===== config.mk =====
export PLATFORM = ihp-sg13g2
export DESIGN_NAME = dcp_scan_tok
export DESIGN_NICKNAME = d
export VERILOG_FILES = /design/src/rtl/dcp_pkg.sv /design/src/rtl/dcp_hex_nib.sv /design/src/rtl/dcp_scan_tok.sv
export SDC_FILE = /design/constraint.sdc
export NUM_CORES = 1
export LEC_CHECK = 0
export ABC_CLOCK_PERIOD_IN_PS = 4500
export BUFFER_PORTS_ARGS = -buffer_cell sg13g2_buf_2
export CAP_MARGIN = 20
export CORE_UTILIZATION = 60
export DETAILED_ROUTE_END_ITERATION = 10
export HOLD_SLACK_MARGIN = 0.08
export PLACE_DENSITY = 0.87
export RECOVER_POWER = 50
export SLEW_MARGIN = 10
export SYNTH_ARGS = -nofsm -noshare
export SYNTH_HDL_FRONTEND = slang
export SYNTH_SLANG_ARGS = --single-unit
export TNS_END_PERCENT = 20

===== constraint.sdc =====
create_clock -name clk -period 4.5 [get_ports clk]
set_clock_uncertainty 0.2 [all_clocks]
set_input_delay 0.225 -clock clk [delete_from_list [all_inputs] [get_ports clk]]
set_output_delay 0.225 -clock clk [all_outputs]
set_load 0.1 [all_outputs]

===== src/rtl/dcp_pkg.sv =====
// Shared definitions for the debug control processor console path:
// ASCII codes, token types, scanner state encoding and a result record.
package dcp_pkg;

    // ASCII codes the scanner treats specially
    localparam logic [7:0] SP = 8'h20;
    localparam logic [7:0] CR = 8'h0D;
    localparam logic [7:0] LF = 8'h0A;

    // Token type requested by the command FSMs
    localparam logic TOK_CHAR = 1'b0;
    localparam logic TOK_HEX  = 1'b1;

    // Scanner state encoding (kept as plain constants for legacy users)
    localparam logic [1:0] ST_IDLE = 2'd0;
    localparam logic [1:0] ST_RX   = 2'd1;
    localparam logic [1:0] ST_ACK  = 2'd2;
    localparam logic [1:0] ST_REL  = 2'd3;

    // Result handed back to the requester together with ack
    typedef struct packed {
        logic [31:0] din;
        logic        flag;
        logic        eol;
    } tok_res_t;

    // True for either line-end character
    function automatic logic is_eol(input logic [7:0] b);
        return (b == CR) || (b == LF);
    endfunction

    // Build a result record
    function automatic tok_res_t make_res(input logic [31:0] din,
                                          input logic        flag,
                                          input logic        eol);
        tok_res_t r;
        r.din  = din;
        r.flag = flag;
        r.eol  = eol;
        return r;
    endfunction

endpackage


===== src/rtl/dcp_hex_nib.sv =====
// ASCII to hex nibble decoder: accepts 0-9, A-F and a-f.
module dcp_hex_nib (
    input  logic [7:0] ascii,
    output logic [3:0] nib,
    output logic       is_hex
);

    // Classify the character and extract its nibble value
    always_comb begin
        nib    = 4'h0;
        is_hex = 1'b0;
        if ((ascii >= 8'h30) && (ascii <= 8'h39)) begin
            nib    = ascii[3:0];
            is_hex = 1'b1;
        end else if ((ascii >= 8'h41) && (ascii <= 8'h46)) begin
            nib    = ascii[3:0] + 4'd9;
            is_hex = 1'b1;
        end else if ((ascii >= 8'h61) && (ascii <= 8'h66)) begin
            nib    = ascii[3:0] + 4'd9;
            is_hex = 1'b1;
        end else begin
            nib    = 4'h0;
            is_hex = 1'b0;
        end
    end

endmodule


===== src/rtl/dcp_scan_tok.sv =====
// Receive-side tokenizer for the DCP console. On request it consumes bytes
// from the UART receiver and returns either one command character or one
// 32-bit hex argument, with an error/line-end flag and an end-of-line bit.
// Optional build macro DCP_SCAN_TIMEOUT_EN: an idle-byte timeout in RX that
// terminates the token as an empty line (din=0, flag=1, eol=1).
module dcp_scan_tok
    import dcp_pkg::*;
#(
    parameter int          MAX_DIGITS     = 8,
    parameter logic [31:0] TIMEOUT_CYCLES = 32'd100_000_000
) (
    input  logic        clk,
    input  logic        rstn,
    input  logic [7:0]  d_rx,
    input  logic        vld_rx,
    output logic        rdy_rx,
    input  logic        type_rx,
    input  logic        req_rx,
    output logic        ack_rx,
    output logic        flag_rx,
    output logic        eol_rx,
    output logic [31:0] din_rx
);

    localparam int             CW      = $clog2(MAX_DIGITS + 1);
    localparam logic [CW-1:0]  MAX_CNT = CW'(MAX_DIGITS);
    localparam logic [CW-1:0]  ONE_CNT = {{(CW-1){1'b0}}, 1'b1};

    logic [1:0]    state_r;
    logic [1:0]    state_nxt_s;
    logic          type_r;
    logic          type_nxt_s;
    logic [31:0]   acc_r;
    logic [31:0]   acc_nxt_s;
    logic [CW-1:0] cnt_r;
    logic [CW-1:0] cnt_nxt_s;
    logic          err_r;
    logic          err_nxt_s;
    tok_res_t      res_r;
    tok_res_t      res_nxt_s;
    logic          ack_r;
    logic          rdy_r;
    logic          accept_s;
    logic [3:0]    nib_s;
    logic          is_hex_s;
    logic          to_hit_s;

    dcp_hex_nib u_hex_nib (
        .ascii  (d_rx),
        .nib    (nib_s),
        .is_hex (is_hex_s)
    );

    // rdy is registered, so a byte is only taken while the FSM sits in RX
    assign accept_s = vld_rx & rdy_r;

`ifdef DCP_SCAN_TIMEOUT_EN
    logic [31:0] to_cnt_r;

    assign to_hit_s = (to_cnt_r == (TIMEOUT_CYCLES - 32'd1));

    // Idle-byte counter: runs only in RX, restarts on every byte, saturates
    always_ff @(posedge clk or negedge rstn) begin
        if (!rstn) begin
            to_cnt_r <= 32'd0;
        end else if ((state_r != ST_RX) || accept_s) begin
            to_cnt_r <= 32'd0;
        end else if (to_cnt_r != 32'hFFFF_FFFF) begin
            to_cnt_r <= to_cnt_r + 32'd1;
        end else begin
            to_cnt_r <= to_cnt_r;
        end
    end
`else
    logic unused_timeout_s;

    assign to_hit_s         = 1'b0;
    assign unused_timeout_s = ^TIMEOUT_CYCLES;
`endif

    // Next-state and datapath decisions for the token scanner
    always_comb begin
        state_nxt_s = state_r;
        type_nxt_s  = type_r;
        acc_nxt_s   = acc_r;
        cnt_nxt_s   = cnt_r;
        err_nxt_s   = err_r;
        res_nxt_s   = res_r;

        case (state_r)
            ST_IDLE: begin
                if (req_rx) begin
                    state_nxt_s = ST_RX;
                    type_nxt_s  = type_rx;
                    acc_nxt_s   = 32'h0;
                    cnt_nxt_s   = '0;
                    err_nxt_s   = 1'b0;
                end else begin
                    state_nxt_s = ST_IDLE;
                end
            end

            ST_RX: begin
                if (!req_rx) begin
                    // Requester gave up: drop whatever was accumulated
                    state_nxt_s = ST_IDLE;
                    acc_nxt_s   = 32'h0;
                    cnt_nxt_s   = '0;
                    err_nxt_s   = 1'b0;
                end else if (accept_s) begin
                    if (type_r == TOK_CHAR) begin
                        if (d_rx == SP) begin
                            state_nxt_s = ST_RX;
                        end else if (is_eol(d_rx)) begin
                            res_nxt_s   = make_res({24'h0, d_rx}, 1'b1, 1'b1);
                            state_nxt_s = ST_ACK;
                        end else begin
                            res_nxt_s   = make_res({24'h0, d_rx}, 1'b0, 1'b0);
                            state_nxt_s = ST_ACK;
                        end
                    end else begin
                        if (is_hex_s) begin
                            if (cnt_r == MAX_CNT) begin
                                // Too many digits: keep the first MAX_DIGITS
                                err_nxt_s = 1'b1;
                            end else begin
                                acc_nxt_s = {acc_r[27:0], nib_s};
                                cnt_nxt_s = cnt_r + ONE_CNT;
                            end
                        end else if (is_eol(d_rx)) begin
                            if (cnt_r == '0) begin
                                res_nxt_s = make_res(32'h0, 1'b1, 1'b1);
                            end else begin
                                res_nxt_s = make_res(acc_r, err_r, 1'b1);
                            end
                            state_nxt_s = ST_ACK;
                        end else if (d_rx == SP) begin
                            if (cnt_r != '0) begin
                                res_nxt_s   = make_res(acc_r, err_r, 1'b0);
                                state_nxt_s = ST_ACK;
                            end else begin
                                // Leading blanks before the first digit
                                state_nxt_s = ST_RX;
                            end
                        end else begin
                            // Junk inside the word: remember it, keep scanning
                            err_nxt_s = 1'b1;
                        end
                    end
                end else if (to_hit_s) begin
                    res_nxt_s   = make_res(32'h0, 1'b1, 1'b1);
                    state_nxt_s = ST_ACK;
                end else begin
                    state_nxt_s = ST_RX;
                end
            end

            ST_ACK: begin
                state_nxt_s = ST_REL;
            end

            ST_REL: begin
                // Wait for the requester to release so one req = one token
                if (!req_rx) begin
                    state_nxt_s = ST_IDLE;
                end else begin
                    state_nxt_s = ST_REL;
                end
            end

            default: begin
                state_nxt_s = ST_IDLE;
                acc_nxt_s   = 32'h0;
                cnt_nxt_s   = '0;
                err_nxt_s   = 1'b0;
            end
        endcase
    end

    // State, accumulator and registered outputs
    always_ff @(posedge clk or negedge rstn) begin
        if (!rstn) begin
            state_r <= ST_IDLE;
            type_r  <= TOK_CHAR;
            acc_r   <= 32'h0;
            cnt_r   <= '0;
            err_r   <= 1'b0;
            res_r   <= make_res(32'h0, 1'b0, 1'b0);
            ack_r   <= 1'b0;
            rdy_r   <= 1'b0;
        end else begin
            state_r <= state_nxt_s;
            type_r  <= type_nxt_s;
            acc_r   <= acc_nxt_s;
            cnt_r   <= cnt_nxt_s;
            err_r   <= err_nxt_s;
            res_r   <= res_nxt_s;
            ack_r   <= (state_nxt_s == ST_ACK);
            rdy_r   <= (state_nxt_s == ST_RX);
        end
    end

    assign rdy_rx  = rdy_r;
    assign ack_rx  = ack_r;
    assign din_rx  = res_r.din;
    assign flag_rx = res_r.flag;
    assign eol_rx  = res_r.eol;

endmodule

==> flow_metrics.py, run 1 <==
metrics = {
    "outcome": {
        "status": "finished with violations",
        "violations": "fanout limit",
    },
    "routing": {
        "ant_nets": 0,
        "wl_per_cell_um": 24.18,
        "drc": 0,
        "drt-initial-drc-count": 241,
        "via_count": 2942,
        "drt_wl_total_um": 11420,
        "vias_per_cell": 6.233,
        "first_pass_iters": 4,
    },
    "clock_tree": {
        "cts_root_buf": "buf_4",
        "clk_pin_slew_worst_paths_ns": 0.03,
        "cts_max_level": 4,
        "cts_resized": 0,
        "cts_sinks": 76,
        "worst_skew_pair.late_latency_ns": 0.33,
        "cts_tree": "built",
        "numCtsBuffers": 17,
        "cts_setup_buffers": 0,
        "max-clock-path-buffers": 2,
    },
    "final_layout": {
        "seq_area_um2": 3723,
        "num_antenna_cells": 0,
        "nFillCells": 477,
        "final_nets": 483,
        "drive_gt1_share_pct": 6.780,
        "multi_input_area_um2": 2484,
        "fin_area_um2": 7744,
        "syn2layout_area_growth_pct": 15.76,
        "fin_util_pct": 72.18,
    },
    "timing": {
        "rsz0062_at_grt": "no",
        "fmaxAchievable_mhz": 385.3,
        "worstMarginPinSlew_ns": 0.4837,
        "drv_fanout": 1,
        "period_needed_ns": 2.595,
        "period_share_pct": 57.67,
        "finalSetupViolCount": 0,
        "finalHoldViolCount": 0,
        "relSlewSlack_pct": 80.71,
        "finalSetupTns_ns": 0,
        "slew_viol_final": 0,
    },
    "worst_setup_path": {
        "crit_required_ns": 4.50,
        "crit_family": "buffers and inverters",
        "cpMostUsedCell": "dlygate4sd3_1",
        "cp_num_buf_inv": 4,
        "cp_slowest_cell": "a221oi_1",
        "cp_cell_sequence": "dlygate4sd3_1 -> buf_2 -> nor3_1 -> nand4_1 -> a221oi_1 -> buf_1 -> nand3_1 -> dlygate4sd3_1 -> o21ai_1",
        "arrival_ns": 2.59,
        "start_kind": "input port",
        "max_stage_delay_ns": 0.51,
        "ff2ff_path_depth": 7,
        "path_max_fanout": 8,
        "critPathCaptureType": "flip-flop",
        "crit_type": "input port to flip-flop",
        "worst-path-stages": 9,
    },
    "synthesis": {
        "synth_area_leader_cell": "dfrbpq_1",
        "synth_area_leaders": "dfrbpq_1 56%, mux2_1 10%, o21ai_1 6.8%",
        "syn_area_per_cell_um2": 17.84,
        "synth.distinct_cells": 26,
        "yosysWarnings": 1,
        "netlist_instances": 375,
        "netlist.area_leader.share_pct": 55.66,
        "synth.cell_area_um2": 6690,
        "syn-num-nets": 388,
        "seq_area_frac_synth_pct": 55.66,
        "ys_ff_latch": 76,
    },
    "floorplanning": {
        "floorplan.tapcells": 0,
        "die_h_um": 140.6,
        "dieArea_um2": 19770,
        "core-area_um2": 10730,
        "placementRows": 27,
        "start_util_pct": 62.35,
        "die_x_um": 140.6,
        "pin_count": 49,
    },
    "global_route": {
        "use_metal4_pct": 0.09436,
        "grt_pass1_wl_um": 18710,
        "grt_overflow": 0,
        "grt_max_degree": 17,
        "grt.busiest_layer": "Metal2",
        "grt_use_metal3_pct": 12.72,
        "grtUsagemetal2_pct": 21.49,
        "grt_pass1_vias": 3008,
        "grt_usage_pct": 8.312,
        "antenna_found_initial": 0,
    },
    "power": {
        "p_leak_nw": 233.8,
        "power_density_nw_per_um2": 239.2,
        "ir_worst_vdd_mv": 2.497,
        "power_mw": 1.853,
    },
    "hold_path": {
        "worstHoldPathCells": 2,
        "hold_path_class": "flip-flop to flip-flop",
    },
    "placed_design": {
        "place_area_um2": 7120,
        "dp_hpwl_um": 8761,
        "portBuffers": 48,
        "place.gp.congestion": 0.5018,
    },
    "run": {
        "cap_violations": 0,
    },
}
==> worst min-delay path, cell delays in order, from the launching register on <==
cell	delay [ns]
dfrbpq_1	0.17
nand2_1	0.04
o21ai_1	0.04
==> stage by stage <==
stage               setup slack, ns  cells  hold WS (ns)
global placement              2.393    434       0.06936
detailed placement            2.234    434       0.07861
floorplan                     2.895    375       0.06252
global route                  1.717    472        0.1069
CTS                           1.982    472       0.08591
finish                        1.905    472       0.08935
==> where the power goes <==
part	internal, mW	switching [mW]
Combinational	0.0970	0.296
Clock	0.270	0.164
Sequential	0.998	0.0272
==> state kept, by name, indices dropped and copies added (netlist names) <==
signal and flops:
flag_rx 1, ack_rx 1, din_rx 32, err_r 1, eol_rx 1, rdy_rx 1
acc_r 32, state_r 2, cnt_r 4, type_r 1
==> final cells by class <==
type | instances | share of cell area (%)
timing repair buffer | 100 | 11.62
clock inverter | 4 | 0.2812
inverter | 41 | 2.882
multi-input combinational | 234 | 32.08
sequential | 76 | 48.08
clock buffer | 17 | 5.061
==> cells by family after synthesis <==
group / Yosys count / share of synthesized area, %
flip-flops: 76 / 55.66
multiplexers: 38 / 10.31
buffers and inverters: 65 / 7.215
AO/OA/AOI/OAI: 65 / 9.383
AND/OR/NAND/NOR: 131 / 17.44
==> cells in the mapped netlist <==
| master | count |
|---|---|
| a21o_1 | 3 |
| a21oi_1 | 5 |
| a21oi_2 | 2 |
| a221oi_1 | 2 |
| a22oi_1 | 3 |
| and2_1 | 3 |
| and3_1 | 2 |
| buf_1 | 9 |
| buf_2 | 11 |
| buf_8 | 4 |
| dfrbpq_1 | 76 |
| inv_1 | 41 |
| mux2_1 | 38 |
| nand2_1 | 46 |
| nand2b_1 | 2 |
| nand3_1 | 9 |
| nand3b_1 | 3 |
| nand4_1 | 15 |
| nor2_1 | 9 |
| nor2b_1 | 5 |
| nor3_1 | 27 |
| nor4_1 | 2 |
| nor4_2 | 2 |
| o21ai_1 | 50 |
| or2_1 | 5 |
| or3_1 | 1 |
==> worst paths after layout <==
check                                start    endpoint  slack, ns
worst min register to register   acc_r[12]   acc_r[16]       0.09
worst min-delay path             acc_r[12]   acc_r[16]       0.09
max in group asynchronous             rstn  din_rx[25]       2.77
worst max register to register  state_r[0]  din_rx[10]       2.41
worst max-delay path               d_rx[4]    acc_r[1]       1.90
min in group asynchronous             rstn    acc_r[6]       0.38
==> layout by cell type (no fill, tap or decap) <==
master / count
mux2_1: 38
or2_1: 5
a21oi_2: 2
nor4_2: 2
nand2b_1: 2
and3_1: 2
nor4_1: 2
nand2_1: 46
a21o_1: 3
dlygate4sd3_1: 17
o21ai_1: 50
nor2_1: 9
dfrbpq_1: 76
inv_1: 45
and2_1: 3
buf_8: 16
nand4_1: 15
nor2b_1: 5
buf_2: 11
buf_1: 72
or3_1: 1
a22oi_1: 3
nand3b_1: 3
nor3_1: 27
a221oi_1: 2
a21oi_1: 5
nand3_1: 9
buf_4: 1
==> timing repair <==
| action | CTS | global route |
|---|---|---|
| endpoints found under the hold margin | 22 | 0 |
| endpoints found under the setup margin | 0 | 0 |
| hold buffers | 17 | 0 |
==> metal layers <==
metal	routed length, µm	up-vias
Metal5	59	-
Metal4	550	7
Metal3	4899	92
Metal2	5905	1306
Metal1	-	1537
No activity file was read; power rests on OpenSTA's default activity.
==> inputs of run 2 (changes only) <==
Settings changed: ABC_CLOCK_PERIOD_IN_PS 4500 to 2100, CORE_UTILIZATION 60 to 52, PLACE_DENSITY 0.87 to 0.8.
Clock period 4.5 ns to 2.1 ns, I/O delays scaled along.
==> flow_metrics.py, run 2 (synthesis results as in run 1) <==
metrics = {
    "routing": {
        "wl_metal3_um": 5232,
        "wl_per_cell_um": 23.22,
        "vias_per_cell": 5.976,
        "drt-initial-drc-count": 235,
        "ant_nets": 0,
        "metal4_length_um": 262,
        "drc": 0,
        "first_pass_iters": 4,
        "wirelength_metal2_um": 5882,
        "via_count": 2928,
        "drt_wl_total_um": 11380,
    },
    "floorplanning": {
        "die_x_um": 148.4,
        "placementRows": 29,
        "pin_count": 49,
        "die_h_um": 148.4,
        "dieArea_um2": 22030,
        "floorplan.tapcells": 0,
        "start_util_pct": 54.10,
        "core-area_um2": 12370,
    },
    "power": {
        "p_sw_share_pct": 26.56,
        "power_density_nw_per_um2": 504.1,
        "p_leak_nw": 319.7,
        "p_sw_mw": 1.067,
        "p_int_mw": 2.951,
        "sequentialPowerShare_pct": 54.7,
        "comb_power_share_pct": 21.7,
        "pwr-share-clk_pct": 23.6,
        "ir_worst_vdd_mv": 6.269,
    },
    "timing": {
        "rsz0062_at_grt": "no",
        "finalSetupViolCount": 0,
        "relSlewSlack_pct": 82.53,
        "period_needed_ns": 1.950,
        "slew_viol_final": 0,
        "fmaxAchievable_mhz": 512.9,
        "finalHoldViolCount": 0,
        "drv_fanout": 1,
        "period_share_pct": 92.84,
        "finalSetupTns_ns": 0,
        "setup_ws_ns": 0.1503,
        "worstMarginPinSlew_ns": 0.4379,
    },
    "worst_setup_path": {
        "rrSetupSlack_ns": 0.24,
        "reg2reg_from": "type_r",
        "start_kind": "input port",
        "crit_type": "input port to flip-flop",
        "crit_family": "buffers and inverters",
        "critPathCaptureType": "flip-flop",
        "path_max_fanout": 8,
        "arrival_ns": 1.95,
        "cp_num_buf_inv": 4,
        "max_stage_delay_ns": 0.40,
        "crit_required_ns": 2.10,
        "reg2reg_to": "acc_r[19]",
        "cp_slowest_cell": "dlygate4sd3_1",
        "cp_cell_sequence": "dlygate4sd3_1 -> buf_2 -> o21ai_1 -> nand3_1 -> a221oi_1 -> buf_1 -> nand3_1 -> dlygate4sd3_1 -> o21ai_1",
        "ff2ff_path_depth": 7,
    },
    "final_layout": {
        "fin_area_um2": 7971,
        "final_cell_mix": "76 x dfrbpq_1, 72 x buf_1, 50 x o21ai_1",
        "drive_gt1_share_pct": 9.388,
        "fin_cells": 490,
        "final_common_cell": "dfrbpq_1",
        "syn2layout_area_growth_pct": 19.15,
        "num_antenna_cells": 0,
        "fin_util_pct": 64.46,
        "final_nets": 501,
    },
    "global_route": {
        "grt_usage_pct": 7.377,
        "grt_overflow": 0,
        "antenna_found_initial": 0,
        "grt_pass1_wl_um": 18840,
        "grt_max_degree": 17,
        "grt_pass1_vias": 3095,
    },
    "placed_design": {
        "place.gp.congestion": 0.5136,
        "dp_hpwl_um": 8720,
        "placed_cells": 446,
        "portBuffers": 48,
        "place_area_um2": 7261,
        "pre_cts_ws_ns": 0.2644,
    },
    "outcome": {
        "violations": "fanout limit",
        "status": "finished with violations",
    },
    "hold_path": {
        "holdPathEnd": "acc_r[13]",
        "worstHoldPathCells": 2,
        "min-delay-start": "acc_r[9]",
        "hold_path_class": "flip-flop to flip-flop",
    },
    "clock_tree": {
        "max-clock-path-buffers": 2,
        "cts_sinks": 76,
        "cts_max_level": 4,
        "numCtsBuffers": 17,
        "clk_pin_slew_worst_paths_ns": 0.03,
        "cts_root_buf": "buf_4",
        "cts_tree": "built",
        "worst_skew_pair.late_latency_ns": 0.33,
    },
    "run": {
        "cap_violations": 0,
    },
}
## run 2: changes by cell type in the layout (fill, tap and decap cells not counted), sizes merged
cell and delta:
buf +14, dlygate4sd3 +4
## run 2: cell type report
type	instances	area [µm²]
Fill cell	620	4394
Sequential cell	76	3723
Multi-Input combinational cell	234	2484
Timing Repair Buffer	118	1127
Clock buffer	17	391.9
Inverter	41	223.2
Clock inverter	4	21.77
## run 2: what timing repair did
item / 4_1_cts / 5_1_grt
resized for setup: 0 / 0
hold endpoints to repair: 41 / 0
setup buffers: 0 / 2
setup endpoints to repair: 0 / 2
hold buffers: 21 / 0
## run 2: tightest hold or removal path, stage by stage (launching register included)
cell	delay [ns]
dfrbpq_1	0.18
nand2_1	0.04
o21ai_1	0.04
## run 2: layer usage
layer | share of wire (%) | track usage (%) | up-vias
Metal2 | 52 | 17.96 | 1303
Metal5 | 0 | 0 | -
Metal1 | - | - | 1566
Metal4 | 2.3 | 0 | 0
Metal3 | 46 | 12.17 | 59
## run 2: metrics by stage
stage	total power, mW	hold WS (ns)
4_1_cts	4.049	0.08440
6_report	4.018	0.08726
5_1_grt	4.163	0.1045
3_3_place_gp	3.056	0.06655
3_5_place_dp	3.067	0.07521
2_1_floorplan	2.849	0.0005667
## run 2: power groups by stage
| stage | clock network, mW | logic [mW] | registers (mW) |
|---|---|---|---|
| finish | 0.949 | 0.870 | 2.20 |
| floorplan | 0 | 0.314 | 2.54 |
| global route | 1.02 | 0.932 | 2.21 |
| global placement | 0 | 0.840 | 2.22 |
| CTS | 0.963 | 0.887 | 2.20 |
| detailed placement | 0 | 0.849 | 2.22 |
## run 2: worst max-delay path by stage
stage / start / end / cells past startpoint
final: d_rx[1] / acc_r[1] / 9
after global routing: d_rx[1] / acc_r[1] / 9
after CTS: d_rx[4] / acc_r[1] / 9
after detailed placement: type_r / acc_r[19] / 7
after global placement: type_r / acc_r[20] / 7
after floorplan: rdy_rx / cnt_r[3] / 7
==> inputs of run 3 (changes only) <==
Settings changed: CORE_ASPECT_RATIO set to 0.7.
==> flow_metrics.py, run 3 (synthesis results as in run 1) <==
metrics = {
    "global_route": {
        "grt_max_degree": 17,
        "grt_overflow": 0,
        "grt_pass1_wl_um": 20090,
        "grt_pass1_vias": 3175,
        "antenna_found_initial": 0,
        "grt_usage_pct": 7.765,
    },
    "floorplanning": {
        "core-area_um2": 12240,
        "die_x_um": 170.6,
        "pin_count": 49,
        "start_util_pct": 54.67,
        "dieArea_um2": 22160,
        "placementRows": 24,
        "floorplan.tapcells": 0,
        "die_h_um": 129.9,
    },
    "final_layout": {
        "syn2layout_area_growth_pct": 19.26,
        "drive_gt1_share_pct": 8.147,
        "final_nets": 502,
        "final_common_cell": "buf_1",
        "num_antenna_cells": 0,
        "final_cell_mix": "80 x buf_1, 76 x dfrbpq_1, 50 x o21ai_1",
        "nFillCells": 590,
        "fin_cells": 491,
    },
    "worst_setup_path": {
        "crit_required_ns": 2.12,
        "arrival_ns": 1.95,
        "ff2ff_path_depth": 8,
        "reg2reg_to": "acc_r[2]",
        "reg2reg_from": "state_r[0]",
        "critPathCaptureType": "flip-flop",
        "rrSetupSlack_ns": 0.19,
        "crit_type": "input port to flip-flop",
        "path_max_fanout": 5,
        "start_kind": "input port",
    },
    "timing": {
        "slew_viol_final": 0,
        "period_needed_ns": 1.936,
        "finalHoldViolCount": 0,
        "setup_ws_ns": 0.1644,
        "period_share_pct": 92.17,
        "fmaxAchievable_mhz": 516.6,
        "relSlewSlack_pct": 83.03,
        "drv_fanout": 1,
        "worstMarginPinSlew_ns": 0.4255,
        "finalSetupViolCount": 0,
    },
    "placed_design": {
        "placed_cells": 441,
        "portBuffers": 48,
        "pre_cts_ws_ns": 0.2983,
        "dp_hpwl_um": 8973,
        "place.gp.congestion": 0.4763,
    },
    "routing": {
        "wl_per_cell_um": 25.01,
        "drc": 0,
        "ant_nets": 0,
        "drt_wl_total_um": 12280,
        "via_count": 3057,
        "vias_per_cell": 6.226,
        "first_pass_iters": 4,
        "drt-initial-drc-count": 159,
    },
    "clock_tree": {
        "cts_max_level": 4,
        "cts_tree": "built",
        "max-clock-path-buffers": 2,
        "clk_pin_slew_worst_paths_ns": 0.03,
        "numCtsBuffers": 17,
        "cts_sinks": 76,
        "worst_skew_pair.late_latency_ns": 0.34,
        "cts_root_buf": "buf_4",
    },
    "hold_path": {
        "worstHoldPathCells": 2,
        "holdPathEnd": "acc_r[17]",
        "min-delay-start": "acc_r[13]",
        "hold_path_class": "flip-flop to flip-flop",
    },
    "power": {
        "ir_worst_vdd_mv": 3.454,
        "p_leak_nw": 317.1,
        "power_density_nw_per_um2": 503.8,
    },
    "run": {
        "cap_violations": 0,
    },
    "outcome": {
        "violations": "fanout limit",
        "status": "finished with violations",
    },
}
## run 3: area by class of cell
class | instances | area, µm² | share of cell area, %
flip-flops and latches | 76 | 3723 | 46.67
clock inverters | 4 | 21.77 | 0.2729
multi-input cells | 234 | 2491 | 31.23
repair buffers | 119 | 1127 | 14.12
inverters | 41 | 223.2 | 2.797
clock buffers | 17 | 391.9 | 4.912
## run 3: stage by stage
step	instance area [µm²]	util, %	total power [mW]	hold slack [ns]	TNS (ns)
3_5_place_dp	7210	58.93	3.059	0.07513	0
4_1_cts	7967	65.11	4.058	0.08529	0
3_3_place_gp	7210	58.93	3.048	0.07030	0
6_report	7978	65.20	4.019	0.08266	0
2_1_floorplan	6690	-	2.849	0.0005667	0
5_1_grt	7978	65.20	4.169	0.09797	-0.001343
## run 3: worst max path at each step
stage / from / endpoint / slack, ns / depth (start not counted)
final: d_rx[4] / rdy_rx / 0.16 / 9
after global routing: state_r[0] / acc_r[2] / -0.001 / 8
after CTS: d_rx[4] / acc_r[2] / 0.06 / 10
after detailed placement: d_rx[0] / din_rx[17] / 0.30 / 8
after global placement: d_rx[1] / din_rx[16] / 0.35 / 7
after floorplan: rdy_rx / cnt_r[3] / 0.49 / 7
## run 3: critical path, cell delays in order
cell,delay [ns]
dlygate4sd3_1,0.37
buf_2,0.12
or2_1,0.13
nor4_2,0.17
dlygate4sd3_1,0.45
a221oi_1,0.08
nor2_1,0.11
nor2_1,0.05
dlygate4sd3_1,0.37
## run 3: layer usage
layer | vias to the layer above | GRT usage [%] | wire length, µm
Metal5 | - | 0 | 0
Metal4 | 0 | 0 | 227
Metal3 | 67 | 13.30 | 5906
Metal2 | 1422 | 18.16 | 6143
Metal1 | 1568 | - | -
## run 3: what timing repair did
action | CTS | global route
setup endpoints to repair | 0 | 2
gates resized for setup | 0 | 2
hold buffers | 21 | 0
setup buffers | 0 | 8
endpoints found under the hold margin | 55 | 0
## run 3: power breakdown
| group | switching, mW | internal [mW] | total (mW) |
|---|---|---|---|
| clock | 0.382 | 0.579 | 0.962 |
| sequential | 0.0531 | 2.14 | 2.19 |
| combinational | 0.644 | 0.223 | 0.867 |
